<file path="config.mk">
export PLATFORM = ihp-sg13g2
export DESIGN_NAME = centering_unit
export DESIGN_NICKNAME = d
export VERILOG_FILES = /design/src/rtl/centering_unit.sv
export SDC_FILE = /design/constraint.sdc
export NUM_CORES = 1
export LEC_CHECK = 0
export BUFFER_PORTS_ARGS = -buffer_cell sg13g2_buf_2
export CAP_MARGIN = 40
export CORE_ASPECT_RATIO = 0.8
export CORE_MARGIN = 20
export CORE_UTILIZATION = 65
export CTS_CLUSTER_SIZE = 5
export DETAILED_ROUTE_END_ITERATION = 12
export PLACE_DENSITY = 0.9
export SKIP_CTS_REPAIR_TIMING = 1
export SYNTH_ARGS = -nofsm -noshare
export SYNTH_HDL_FRONTEND = slang
export SYNTH_SLANG_ARGS = --single-unit
export TNS_END_PERCENT = 20
</file>
<file path="constraint.sdc">
create_clock -name CLK_cen -period 5.25 [get_ports CLK_cen]
set_clock_uncertainty 0.1 [all_clocks]
set_input_delay 0.2625 -clock CLK_cen [delete_from_list [all_inputs] [get_ports CLK_cen]]
set_output_delay 0.2625 -clock CLK_cen [all_outputs]
set_load 0.03 [all_outputs]
</file>
<file path="src/rtl/centering_unit.sv">
// Two-pass mean removal: sums NSAMP vectors, divides once, then emits
// each vector minus the per-channel mean.
module centering_unit #(
  parameter int N_CH       = 4,
  parameter int DW         = 16,
  parameter int LOG2_NSAMP = 7
) (
  input  logic                     CLK_cen,
  input  logic                     RST_cen,
  input  logic                     GO_cen,
  input  logic                     En_mem1,
  input  logic [N_CH*DW-1:0]       Data_in,
  output logic                     CEN_busy,
  output logic [N_CH*(DW+1)-1:0]   Data_out,
  output logic                     Out_valid,
  output logic [N_CH*DW-1:0]       Mean_out,
  output logic                     Mean_valid,
  output logic                     Cen_done
);

  localparam int AW = DW + LOG2_NSAMP;
  localparam int OW = DW + 1;
  localparam logic [LOG2_NSAMP-1:0] CNT_LAST = '1;
  localparam logic [LOG2_NSAMP-1:0] CNT_ONE  = 1;

  typedef enum logic [2:0] {
    S_IDLE,
    S_SUM,
    S_DIV,
    S_SUB,
    S_DONE
  } state_e;

  state_e                  state_q;
  logic [LOG2_NSAMP-1:0]   cnt_q;
  logic signed [AW-1:0]    acc_q [N_CH];
  logic signed [AW-1:0]    acc_d [N_CH];
  logic [N_CH*DW-1:0]      mean_q;
  logic [N_CH*DW-1:0]      mean_d;
  logic [N_CH*OW-1:0]      diff_d;
  logic [N_CH*OW-1:0]      data_out_q;
  logic                    out_valid_q;
  logic                    mean_valid_q;

  for (genvar k = 0; k < N_CH; k++) begin : g_ch
    logic [DW-1:0] x;
    logic [DW-1:0] m;
    assign x = Data_in[k*DW +: DW];
    assign m = mean_q[k*DW +: DW];
    assign acc_d[k] = acc_q[k] + $signed({{LOG2_NSAMP{x[DW-1]}}, x});
    // Top DW bits of the sum are exactly the floor shift, truncated
    assign mean_d[k*DW +: DW] = acc_q[k][AW-1 -: DW];
    assign diff_d[k*OW +: OW] = {x[DW-1], x} - {m[DW-1], m};
  end

  always_ff @(posedge CLK_cen) begin
    if (RST_cen) begin
      state_q      <= S_IDLE;
      cnt_q        <= '0;
      for (int k = 0; k < N_CH; k++) acc_q[k] <= '0;
      mean_q       <= '0;
      mean_valid_q <= 1'b0;
      out_valid_q  <= 1'b0;
      data_out_q   <= '0;
    end else if (state_q != S_IDLE && !GO_cen) begin
      state_q      <= S_IDLE;
      cnt_q        <= '0;
      mean_q       <= '0;
      mean_valid_q <= 1'b0;
      out_valid_q  <= 1'b0;
    end else begin
      out_valid_q <= 1'b0;
      unique case (state_q)
        S_IDLE: begin
          if (GO_cen) begin
            state_q <= S_SUM;
            cnt_q   <= '0;
            for (int k = 0; k < N_CH; k++) acc_q[k] <= '0;
          end
        end
        S_SUM: begin
          if (En_mem1) begin
            acc_q <= acc_d;
            if (cnt_q == CNT_LAST) begin
              cnt_q   <= '0;
              state_q <= S_DIV;
            end else begin
              cnt_q <= cnt_q + CNT_ONE;
            end
          end
        end
        S_DIV: begin
          mean_q       <= mean_d;
          mean_valid_q <= 1'b1;
          cnt_q        <= '0;
          state_q      <= S_SUB;
        end
        S_SUB: begin
          if (En_mem1) begin
            data_out_q  <= diff_d;
            out_valid_q <= 1'b1;
            if (cnt_q == CNT_LAST) begin
              cnt_q   <= '0;
              state_q <= S_DONE;
            end else begin
              cnt_q <= cnt_q + CNT_ONE;
            end
          end
        end
        S_DONE: ;
        default: state_q <= S_IDLE;
      endcase
    end
  end

  assign CEN_busy   = (state_q == S_SUM) || (state_q == S_DIV) ||
                      (state_q == S_SUB);
  assign Cen_done   = (state_q == S_DONE);
  assign Data_out   = data_out_q;
  assign Out_valid  = out_valid_q;
  assign Mean_out   = mean_q;
  assign Mean_valid = mean_valid_q;

endmodule

</file>
==> results by group, run 1 <==
Setup path
  – Crit path max-delay family: simple AND/OR/NAND/NOR gates
  – R2R setup slack: between 2 and 3 ns
  – Kind of critical path: reg -> reg
  – CP peak stage delay: 0.36 ns
  – Worst-path cell chain: buf_1 -> a22oi_1 -> nor3_2 -> o21ai_1 -> and3_1 -> a22oi_1 -> a21o_1 -> a221oi_1 -> nand3b_1 -> or3_1 -> nor4_1 -> a21o_1 -> mux2_1
  – FF-to-FF Start: acc_q[76]$_SDFFE_PP0P_
  – R2r endpoint: acc_q[91]$_SDFFE_PP0P_
  – Worst Setup End Kind: flop
  – Worst path bufs/invs: 1
  – Critical path's slowest cell: nand3b_1
  – Crit. Startpoint: acc_q[76]$_SDFFE_PP0P_
  – R2R depth: 13
  – Critical path arrival: ~2.6 ns
  – CP Max Fanout: 8
  – Crit path required time: 5.34 ns
  – Worst Setup Start Kind: flop

Layout
  – Fraction of layout cells with a size suffix above 1: 11.1%
  – # diodes: 0
  – Fin cells: ~2.6k
  – Final nets: 2715
  – Most frequent cells in the layout: nand2_1 (330), dfrbpq_1 (236), tiehi (236), nor2_1 (232), buf_2 (203)
  – Most common cell after layout, fill and taps aside: nand2_1
  – Layout area overhead: 13.6%

Power and ir drop
  – Sequential power share: approximately half
  – Clock power frac: 42.6%
  – Cell-internal power: 0.00405 W
  – Combinational share of power: between 6 and 7%
  – Max VDD drop: 4.47 mV
  – Power density of the placed cells: 139 nW/um2
  – Sw Share: 17.8%
  – Psw: 0.000876 W
  – LEAKAGE: approximately 950 nW

Timing
  – RSZ-0062 raised after global routing: no
  – Endpoints failing setup: 0
  – Max-fanout violation count: 0
  – Setup_tns: 0 ns
  – Worst Tran Pin Value: 0.597 ns
  – Fmax: around 400 MHz
  – Fin. Hold Viols: 0
  – Crit path time final: 2.50 ns
  – Slew HR: 76.2%
  – Pins Over Slew Limit: 0
  – Post-route clock period utilization: 47.7%

Floorplan
  – Die area: a little under 70000 um2
  – Core box area: 47200 um2
  – Die X: 285 um
  – Io pins: between 200 and 250
  – Die Y: 236 um
  – N_taps: 0
  – Site Rows: between 50 and 60
  – Initial Util: between 60% and 70%

GRT
  – First-pass GRT wire length: 108000 um
  – GR Util All Layers: a little over an eighth
  – Largest net degree at the start of global routing: 9
  – Antenna violations before repair: 0
  – GRT Residual Overflow: 0
  – Vias in the first global route: between 15k and 20k

Synthesis
  – Post-synth cell types: 41
  – Synth Area per Inst: about 13 um2
  – Synth warn: 1
  – Cells after Synth: 2322
  – Seq/Total Area, Yosys: 37.0%
  – Ys flop type: dfrbpq_1
  – Post-synthesis register bit count: 236
  – Cell area after synthesis: approximately 31000 um2

Worst hold path
  – Hold Path Class: in -> reg
  – Hold Path Stages: 2
  – Min-delay src: RST_cen
  – Hold EP: Data_out[46]$_SDFFE_PP0P_

Detailed routing
  – Vias/cell: ~6.4
  – Routed wire length: 69700 um
  – Routed len/inst: ~26 um
  – Routed vias: 16.8k
  – DRT iter0 DRCs: 1160
  – ANT nets after route: 0
  – Residual DRC: 0
  – Drt first pass iters: 5

Place
  – I/O Buffers: about 200
  – HPWL after DPL: 53900 um
  – Routability cong.: ~0.52
  – DP Cell Count: 2588

CTS
  – CTS buffer count: 57
  – Total clock sinks: 236
  – H-tree depth: 3
  – CTS tree: built
  – Clk Latency, worst-skew pair: 0.31 ns
  – Clk root buf: buf_8
  – Bufs on Longest Clock Path: 3
  – Worst-path clk slew: 0.02 ns

Status
  – Status: complete, no violations

Job
  – # Max-Cap Violations: 0
power groups by stage:
| stage | Combinational [W] | Sequential [W] | Clock, W |
|---|---|---|---|
| floorplan | 0.000281 | 0.00249 | 0 |
| global placement | 0.000306 | 0.00251 | 0 |
| detailed placement | 0.000320 | 0.00251 | 0 |
| CTS | 0.000326 | 0.00249 | 0.00211 |
| global route | 0.000370 | 0.00249 | 0.00217 |
| finish | 0.000337 | 0.00249 | 0.00210 |
layer usage:
metal | global-route usage [%] | routed length (um) | vias up
Metal2 | 34.8 | 35900 | 7684
Metal5 | 0 | 62 | -
Metal1 | - | - | 8313
Metal4 | 0.806 | 4940 | 14
Metal3 | 19.4 | 28800 | 824
layout make-up:
cell class	instances	area (um2)
multi-input combinational	1698	16600
timing repair buffer	335	2800
sequential	236	11600
inverter	83	455
fill	2137	11700
clock inverter	1	5.44
clock buffer	58	2410
tie	236	1710
per-stage QoR:
stage          power [W]  area [um2]  setup slack, ns  hold WS, ns  util (%)
2_1_floorplan    0.00277       33000             3.08        0.184         -
3_3_place_gp     0.00281       33100             2.72        0.180      70.2
3_5_place_dp     0.00283       33100             2.67        0.184      70.2
4_1_cts          0.00492       35500             2.74      0.00733      75.3
5_1_grt          0.00504       35500             2.52       0.0238      75.3
6_report         0.00493       35500             2.75       0.0353      75.3
cell families (layout without fill, tap and decap cells):
group                  count (synthesis)  in the layout  share of synthesized area [%]
AO/OA/AOI/OAI                        482            482                           15.7
XOR/XNOR                             142            142                           6.59
buffers and inverters                387            477                           10.0
flip-flops                           236            236                           37.0
multiplexers                          42             42                           2.44
other                                  1            236                         0.0232
AND/OR/NAND/NOR                     1032           1032                           28.3
cells in the mapped netlist, types with 16 or more instances:
| library cell | count | share of area, % |
|---|---|---|
| nand2_1 | 330 | 7.7 |
| and2_1 | 42 | 1.2 |
| or3_1 | 16 | 0.65 |
| xnor2_1 | 104 | 4.8 |
| or2_1 | 29 | 0.84 |
| buf_4 | 20 | 0.93 |
| buf_1 | 239 | 5.5 |
| a21oi_1 | 184 | 5.3 |
| nand3b_1 | 23 | 0.93 |
| nand4_1 | 18 | 0.63 |
| nor2_1 | 232 | 5.4 |
| xor2_1 | 38 | 1.8 |
| nor4_1 | 26 | 0.91 |
| o21ai_1 | 109 | 3.2 |
| inv_1 | 81 | 1.4 |
| nor3_1 | 90 | 2.6 |
| a22oi_1 | 108 | 3.7 |
| a221oi_1 | 24 | 1.1 |
| a21o_1 | 51 | 2.1 |
| mux2_1 | 41 | 2.4 |
| dfrbpq_1 | 236 | 37 |
| nand3_1 | 67 | 1.9 |
| buf_2 | 30 | 0.87 |
| nor2b_1 | 54 | 1.6 |
| nand2b_1 | 55 | 1.6 |
state kept, by name, summed over array words and instances, names as in the netlist:
signal,cells
Data_out,68
cnt_q,7
Out_valid,1
Mean_valid,1
state_q,3
acc_q,92
Mean_out,64
worst max path at each step:
stage	end	slack (ns)	depth (start not counted)
after detailed placement	acc_q[91]$_SDFFE_PP0P_	2.67	13
final	acc_q[91]$_SDFFE_PP0P_	2.75	13
after floorplan	acc_q[91]$_SDFFE_PP0P_	3.08	16
after CTS	acc_q[91]$_SDFFE_PP0P_	2.74	12
after global routing	acc_q[63]$_SDFFE_PP0P_	2.52	12
after global placement	acc_q[91]$_SDFFE_PP0P_	2.72	13
No activity file was read; power rests on OpenSTA's default activity.
==> inputs of run 2 (changes only) <==
Settings changed: CORE_UTILIZATION 65 to 61, PLACE_DENSITY 0.9 to 0.86.
Clock period 5.25 ns to 2.6 ns, I/O delays scaled along.
==> run 2 against run 1 <==
Critical path depth rose by 2. Global-route usage fell by 0.86 points. Total power rose by 100%. Critical path type is now in -> reg. Wire length fell by 1.6%.
==> results by group, run 2 (same netlist as run 1, synthesis figures left out) <==
Status
  – Status: complete, no violations

Layout
  – Biggest register: acc_q
  – # diodes: 0
  – Fillers: 2371
  – Fin cells: 2668
  – Final nets: 2736
  – Max FFs per register: 92
  – Most frequent cells in the layout: nand2_1 (330), dfrbpq_1 (236), tiehi (236), nor2_1 (232), buf_2 (207)
  – Layout area overhead: 14.4%
  – Fraction of layout cells with a size suffix above 1: 11.2%
  – Most common cell after layout, fill and taps aside: nand2_1

CTS
  – Clk root buf: buf_8
  – Worst-path clk slew: 0.02 ns
  – Bufs on Longest Clock Path: 3
  – Clk Latency, worst-skew pair: 0.32 ns
  – H-tree depth: 3
  – CTS buffer count: 57
  – Total clock sinks: 236
  – CTS tree: built

Timing
  – Worst Tran Pin Value: 0.405 ns
  – Slew HR: between 80% and 90%
  – Endpoints failing setup: 0
  – Fmax: 413 MHz
  – Pins Over Slew Limit: 0
  – Post-route clock period utilization: 93.2%
  – Crit path time final: 2.42 ns
  – Max-fanout violation count: 0
  – Fin. Hold Viols: 0
  – RSZ-0062 raised after global routing: no
  – Setup_tns: 0 ns

Floorplan
  – N_taps: 0
  – Die Y: 243 um
  – Initial Util: 62.9%
  – Io pins: 204
  – Site Rows: 52
  – Die X: 293 um
  – Die area: approximately 70000 um2
  – Core box area: ~50000 um2

Power and ir drop
  – LEAKAGE: 1080 nW
  – Max VDD drop: ~5.3 mV
  – Power density of the placed cells: about 280 nW/um2

Setup path
  – Critical path arrival: around 2.5 ns
  – Kind of critical path: in -> reg
  – Worst Setup Start Kind: primary input
  – Worst-path cell chain: dlygate4sd3_1 -> buf_2 -> a22oi_1 -> or4_1 -> nand3_1 -> nand4_1 -> a22oi_1 -> a21o_1 -> a221oi_1 -> nand3b_1 -> buf_1 -> nor3_2 -> a21oi_1 -> mux2_1 -> a21oi_1
  – Crit path required time: 2.68 ns
  – Critical path's slowest cell: dlygate4sd3_1
  – CP Max Fanout: 7
  – CP peak stage delay: 0.36 ns
  – Worst Setup End Kind: flop

Detailed routing
  – ANT nets after route: 0
  – Vias/cell: 6.20
  – Residual DRC: 0
  – Drt first pass iters: 5
  – Metal3 Wirelength: 29400 um
  – Routed vias: 16.5k
  – Metal2 wire length: 35200 um
  – Routed wire length: between 60000 and 70000 um
  – Routed len/inst: about 26 um
  – Metal4 wire len: 3930 um
  – DRT iter0 DRCs: 1070

Place
  – I/O Buffers: between 200 and 250
  – DP Cell Count: about 2.6k
  – Routability cong.: between 0.5 and 0.6
  – HPWL after DPL: approximately 54000 um

Worst hold path
  – Hold Path Class: in -> reg

GRT
  – GRT Residual Overflow: 0
  – Antenna violations before repair: 0
  – Vias in the first global route: ~16k
  – Largest net degree at the start of global routing: 9
  – GR Util All Layers: 12.4%
  – First-pass GRT wire length: between 100000 and 150000 um

Job
  – # Max-Cap Violations: 0
==> run 2: cell types whose count changed in the layout (fill, tap and decap cells not counted) <==
| cell | before | now |
|---|---|---|
| buf_1 | 132 | 141 |
| buf_2 | 203 | 207 |
| dlygate4sd3_1 | 0 | 8 |
| nor3_1 | 90 | 89 |
| nor3_2 | 11 | 12 |
==> run 2: final timing paths <==
| kind | startpoint | endpoint | slack [ns] | cells past startpoint |
|---|---|---|---|---|
| worst max-delay path | Data_in[0] | acc_q[88]$_SDFFE_PP0P_ | 0.18 | 15 |
| worst min-delay path | Data_in[15] | Data_out[16]$_SDFFE_PP0P_ | 0.02 | 3 |
| worst max register to register | acc_q[71]$_SDFFE_PP0P_ | acc_q[88]$_SDFFE_PP0P_ | 0.22 | 13 |
| worst min register to register | Data_out[65]$_SDFFE_PP0P_ | Data_out[65]$_SDFFE_PP0P_ | 0.19 | 2 |
==> run 2: metal layers <==
layer | vias to the layer above | GRT usage, % | share of wire [%]
Metal1 | 8351 | - | -
Metal2 | 7525 | 31.6 | 51
Metal3 | 654 | 19.1 | 43
Metal4 | 6 | 0.487 | 5.7
Metal5 | - | 0 | 0.020
==> run 2: report_power, final <==
part / internal, W / switching, W
registers: 0.00499 / 0.0000434
clock network: 0.00294 / 0.00129
logic: 0.000259 / 0.000422
total: 0.00819 / 0.00176
==> run 2: layout make-up <==
cell class                 instances  area [um2]  share of cell area (%)
inverter                          83         455                    1.27
multi-input combinational       1698       16600                    46.4
clock buffer                      58        2410                    6.75
sequential                       236       11600                    32.3
clock inverter                     1        5.44                  0.0152
tie                              236        1710                    4.79
timing repair buffer             356        3030                    8.48
==> run 2: through the flow <==
stage | worst slack [ns] | utilization [%] | hold WS, ns | area [um2] | total power (W)
floorplan | 0.508 | - | 0.184 | 33000 | 0.00560
global placement | 0.378 | 66.8 | 0.177 | 33200 | 0.00569
detailed placement | 0.241 | 66.8 | 0.184 | 33200 | 0.00571
CTS | 0.226 | 71.7 | -0.118 | 35600 | 0.00994
global route | 0.0480 | 71.9 | 0.00274 | 35800 | 0.0102
finish | 0.177 | 71.9 | 0.0218 | 35800 | 0.00995
==> run 2: worst max-delay path, delay by kind of cell <==
family	cells	cell delay, ns
multiplexers	1	0.14
buffers and inverters	3	0.65
AO/OA/AOI/OAI	6	0.74
AND/OR/NAND/NOR	5	0.85
==> inputs of run 3 (changes only) <==
Settings changed: CORE_UTILIZATION 61 to 40, PLACE_DENSITY 0.86 to 0.6.
==> run 3 against run 2 <==
Maximum frequency rose by 0.28%. Combinational power down 1%. Sequential share of layout area decreased by 0.083 points. Cell area increased by 0.26%.
==> results by group, run 3 (same netlist as run 1, synthesis figures left out) <==
Setup path
  – Worst Setup Start Kind: flop
  – CP peak stage delay: between 0.4 and 0.5 ns
  – R2R setup slack: 0.18 ns
  – Worst Setup End Kind: flop
  – Crit path required time: 2.65 ns
  – R2R depth: 12
  – Kind of critical path: reg -> reg
  – CP Max Fanout: 7
  – Critical path arrival: 2.47 ns
  – FF-to-FF Start: acc_q[51]$_SDFFE_PP0P_
  – R2r endpoint: acc_q[62]$_SDFFE_PP0P_
  – Worst-path cell chain: or2_1 -> a221oi_1 -> o21ai_1 -> nor3_1 -> o21ai_1 -> a22oi_1 -> nor4_1 -> nor3_1 -> and2_1 -> mux2_1 -> mux2_1 -> a21oi_1
  – Critical path's slowest cell: nor3_1

Timing
  – Min Hold Slack: about 0.022 ns
  – Setup_tns: 0 ns
  – Crit path time final: around 2.4 ns
  – Fin. Hold Viols: 0
  – Worst Tran Pin Value: between 0.5 and 0.6 ns
  – Max-fanout violation count: 0
  – Endpoints failing setup: 0
  – Pins Over Slew Limit: 0
  – Fmax: 414 MHz
  – RSZ-0062 raised after global routing: no
  – Post-route clock period utilization: 92.9%
  – Final worst slack: 0.184 ns
  – Slew HR: 76.6%

Status
  – Status: complete, no violations

Floorplan
  – Initial Util: 40.7%
  – Io pins: 204
  – Site Rows: 65
  – Die area: 102000 um2
  – Die X: ~350 um
  – N_taps: 0
  – Die Y: around 290 um
  – Core box area: between 70000 and 80000 um2

Layout
  – Fillers: 4717
  – Most frequent cells in the layout: nand2_1 (330), dfrbpq_1 (236), tiehi (236), nor2_1 (232), buf_2 (213)
  – Layout area overhead: 14.7%
  – Fin cells: 2662
  – Fraction of layout cells with a size suffix above 1: 11.5%
  – Max FFs per register: 92
  – Final nets: 2730
  – Most common cell after layout, fill and taps aside: nand2_1
  – Finished layout cell area: 35900 um2
  – Biggest register: acc_q
  – # diodes: 0

GRT
  – Vias in the first global route: 15.8k
  – Antenna violations before repair: 0
  – First-pass GRT wire length: 110000 um
  – GR Util All Layers: 9.04%
  – GRT Residual Overflow: 0
  – Largest net degree at the start of global routing: 9

CTS
  – H-tree depth: 3
  – CTS tree: built
  – Total clock sinks: ~240
  – CTS buffer count: 57
  – Bufs on Longest Clock Path: 3
  – Worst-path clk slew: 0.02 ns
  – Clk Latency, worst-skew pair: 0.28 ns
  – Clk root buf: buf_16

Detailed routing
  – Residual DRC: 0
  – DRT iter0 DRCs: 840
  – Routed len/inst: 27.2 um
  – Metal3 Wirelength: 33200 um
  – Vias/cell: 5.96
  – Drt first pass iters: 7
  – Routed wire length: roughly 72000 um
  – Routed vias: ~16k
  – Metal2 wire length: 37600 um
  – Metal4 wire len: 1700 um
  – ANT nets after route: 0

Worst hold path
  – Hold Path Stages: 4
  – Hold EP: acc_q[46]$_SDFFE_PP0P_
  – Hold Path Class: in -> reg
  – Min-delay src: Data_in[16]

Power and ir drop
  – LEAKAGE: 2720 nW
  – Psw: 0.00185 W
  – Cell-internal power: around 0.0084 W
  – Power density of the placed cells: 287 nW/um2
  – Max VDD drop: 5.38 mV
  – Sequential power share: 48.9%
  – Sw Share: between 10% and 20%
  – Combinational share of power: around 6.5%
  – Clock power frac: 44.6%

Place
  – DP Cell Count: approximately 2.6k
  – DP Worst Slack: 0.234 ns
  – Area after DPL: 33200 um2
  – Routability cong.: 0.502
  – HPWL after DPL: between 50000 and 60000 um
  – I/O Buffers: 203

Job
  – # Max-Cap Violations: 0
==> run 3: cell types whose count changed in the layout (fill, tap and decap cells not counted), sizes merged <==
cell	before	now
dlygate4sd3	8	1
buf	406	407
==> run 3: metal layers <==
| metal | vias up | share of wire [%] | global-route usage (%) |
|---|---|---|---|
| Metal1 | 8353 | - | - |
| Metal2 | 7206 | 52 | 21.3 |
| Metal3 | 315 | 46 | 15.3 |
| Metal4 | 2 | 2.3 | 0.118 |
| Metal5 | - | 0.0028 | 0 |
==> run 3: how the worst max path moves through the flow <==
stage	from	endpoint	slack [ns]	cells past startpoint
3_3_place_gp	acc_q[51]$_SDFFE_PP0P_	acc_q[62]$_SDFFE_PP0P_	0.29	12
2_1_floorplan	Mean_out[49]$_SDFFE_PP0P_	Data_out[67]$_SDFFE_PP0P_	0.51	17
6_report	acc_q[51]$_SDFFE_PP0P_	acc_q[62]$_SDFFE_PP0P_	0.18	12
5_1_grt	acc_q[51]$_SDFFE_PP0P_	acc_q[68]$_SDFFE_PP0P_	0.01	12
3_5_place_dp	Data_in[48]	Data_out[66]$_SDFFE_PP0P_	0.23	13
4_1_cts	acc_q[51]$_SDFFE_PP0P_	acc_q[62]$_SDFFE_PP0P_	0.24	12
==> run 3: power by group through the flow <==
stage	clock network [W]	logic, W	registers [W]
floorplan	0	0.000566	0.00503
global placement	0	0.000643	0.00506
detailed placement	0	0.000658	0.00507
CTS	0.00464	0.000662	0.00503
global route	0.00479	0.000747	0.00504
finish	0.00459	0.000671	0.00503
==> run 3: layout make-up <==
type / instances / area (um2) / area share, %
clock buffers: 58 / 2610 / 7.28
clock inverters: 1 / 5.44 / 0.0152
inverters: 83 / 455 / 1.27
multi-input cells: 1698 / 16600 / 46.2
flip-flops and latches: 236 / 11600 / 32.2
tie cells: 236 / 1710 / 4.78
repair buffers: 350 / 2940 / 8.19
==> run 3: critical path, delay by kind of cell, from the launching register on <==
family | cells | cell delay, ns
AO/OA/AOI/OAI | 5 | 0.64
flip-flops | 1 | 0.21
AND/OR/NAND/NOR | 5 | 1.04
multiplexers | 2 | 0.28
==> run 3: stage by stage <==
step | total power [W] | util, %
2_1_floorplan | 0.00560 | -
3_3_place_gp | 0.00571 | 43.3
3_5_place_dp | 0.00572 | 43.3
4_1_cts | 0.0103 | 46.7
5_1_grt | 0.0106 | 46.7
6_report | 0.0103 | 46.7
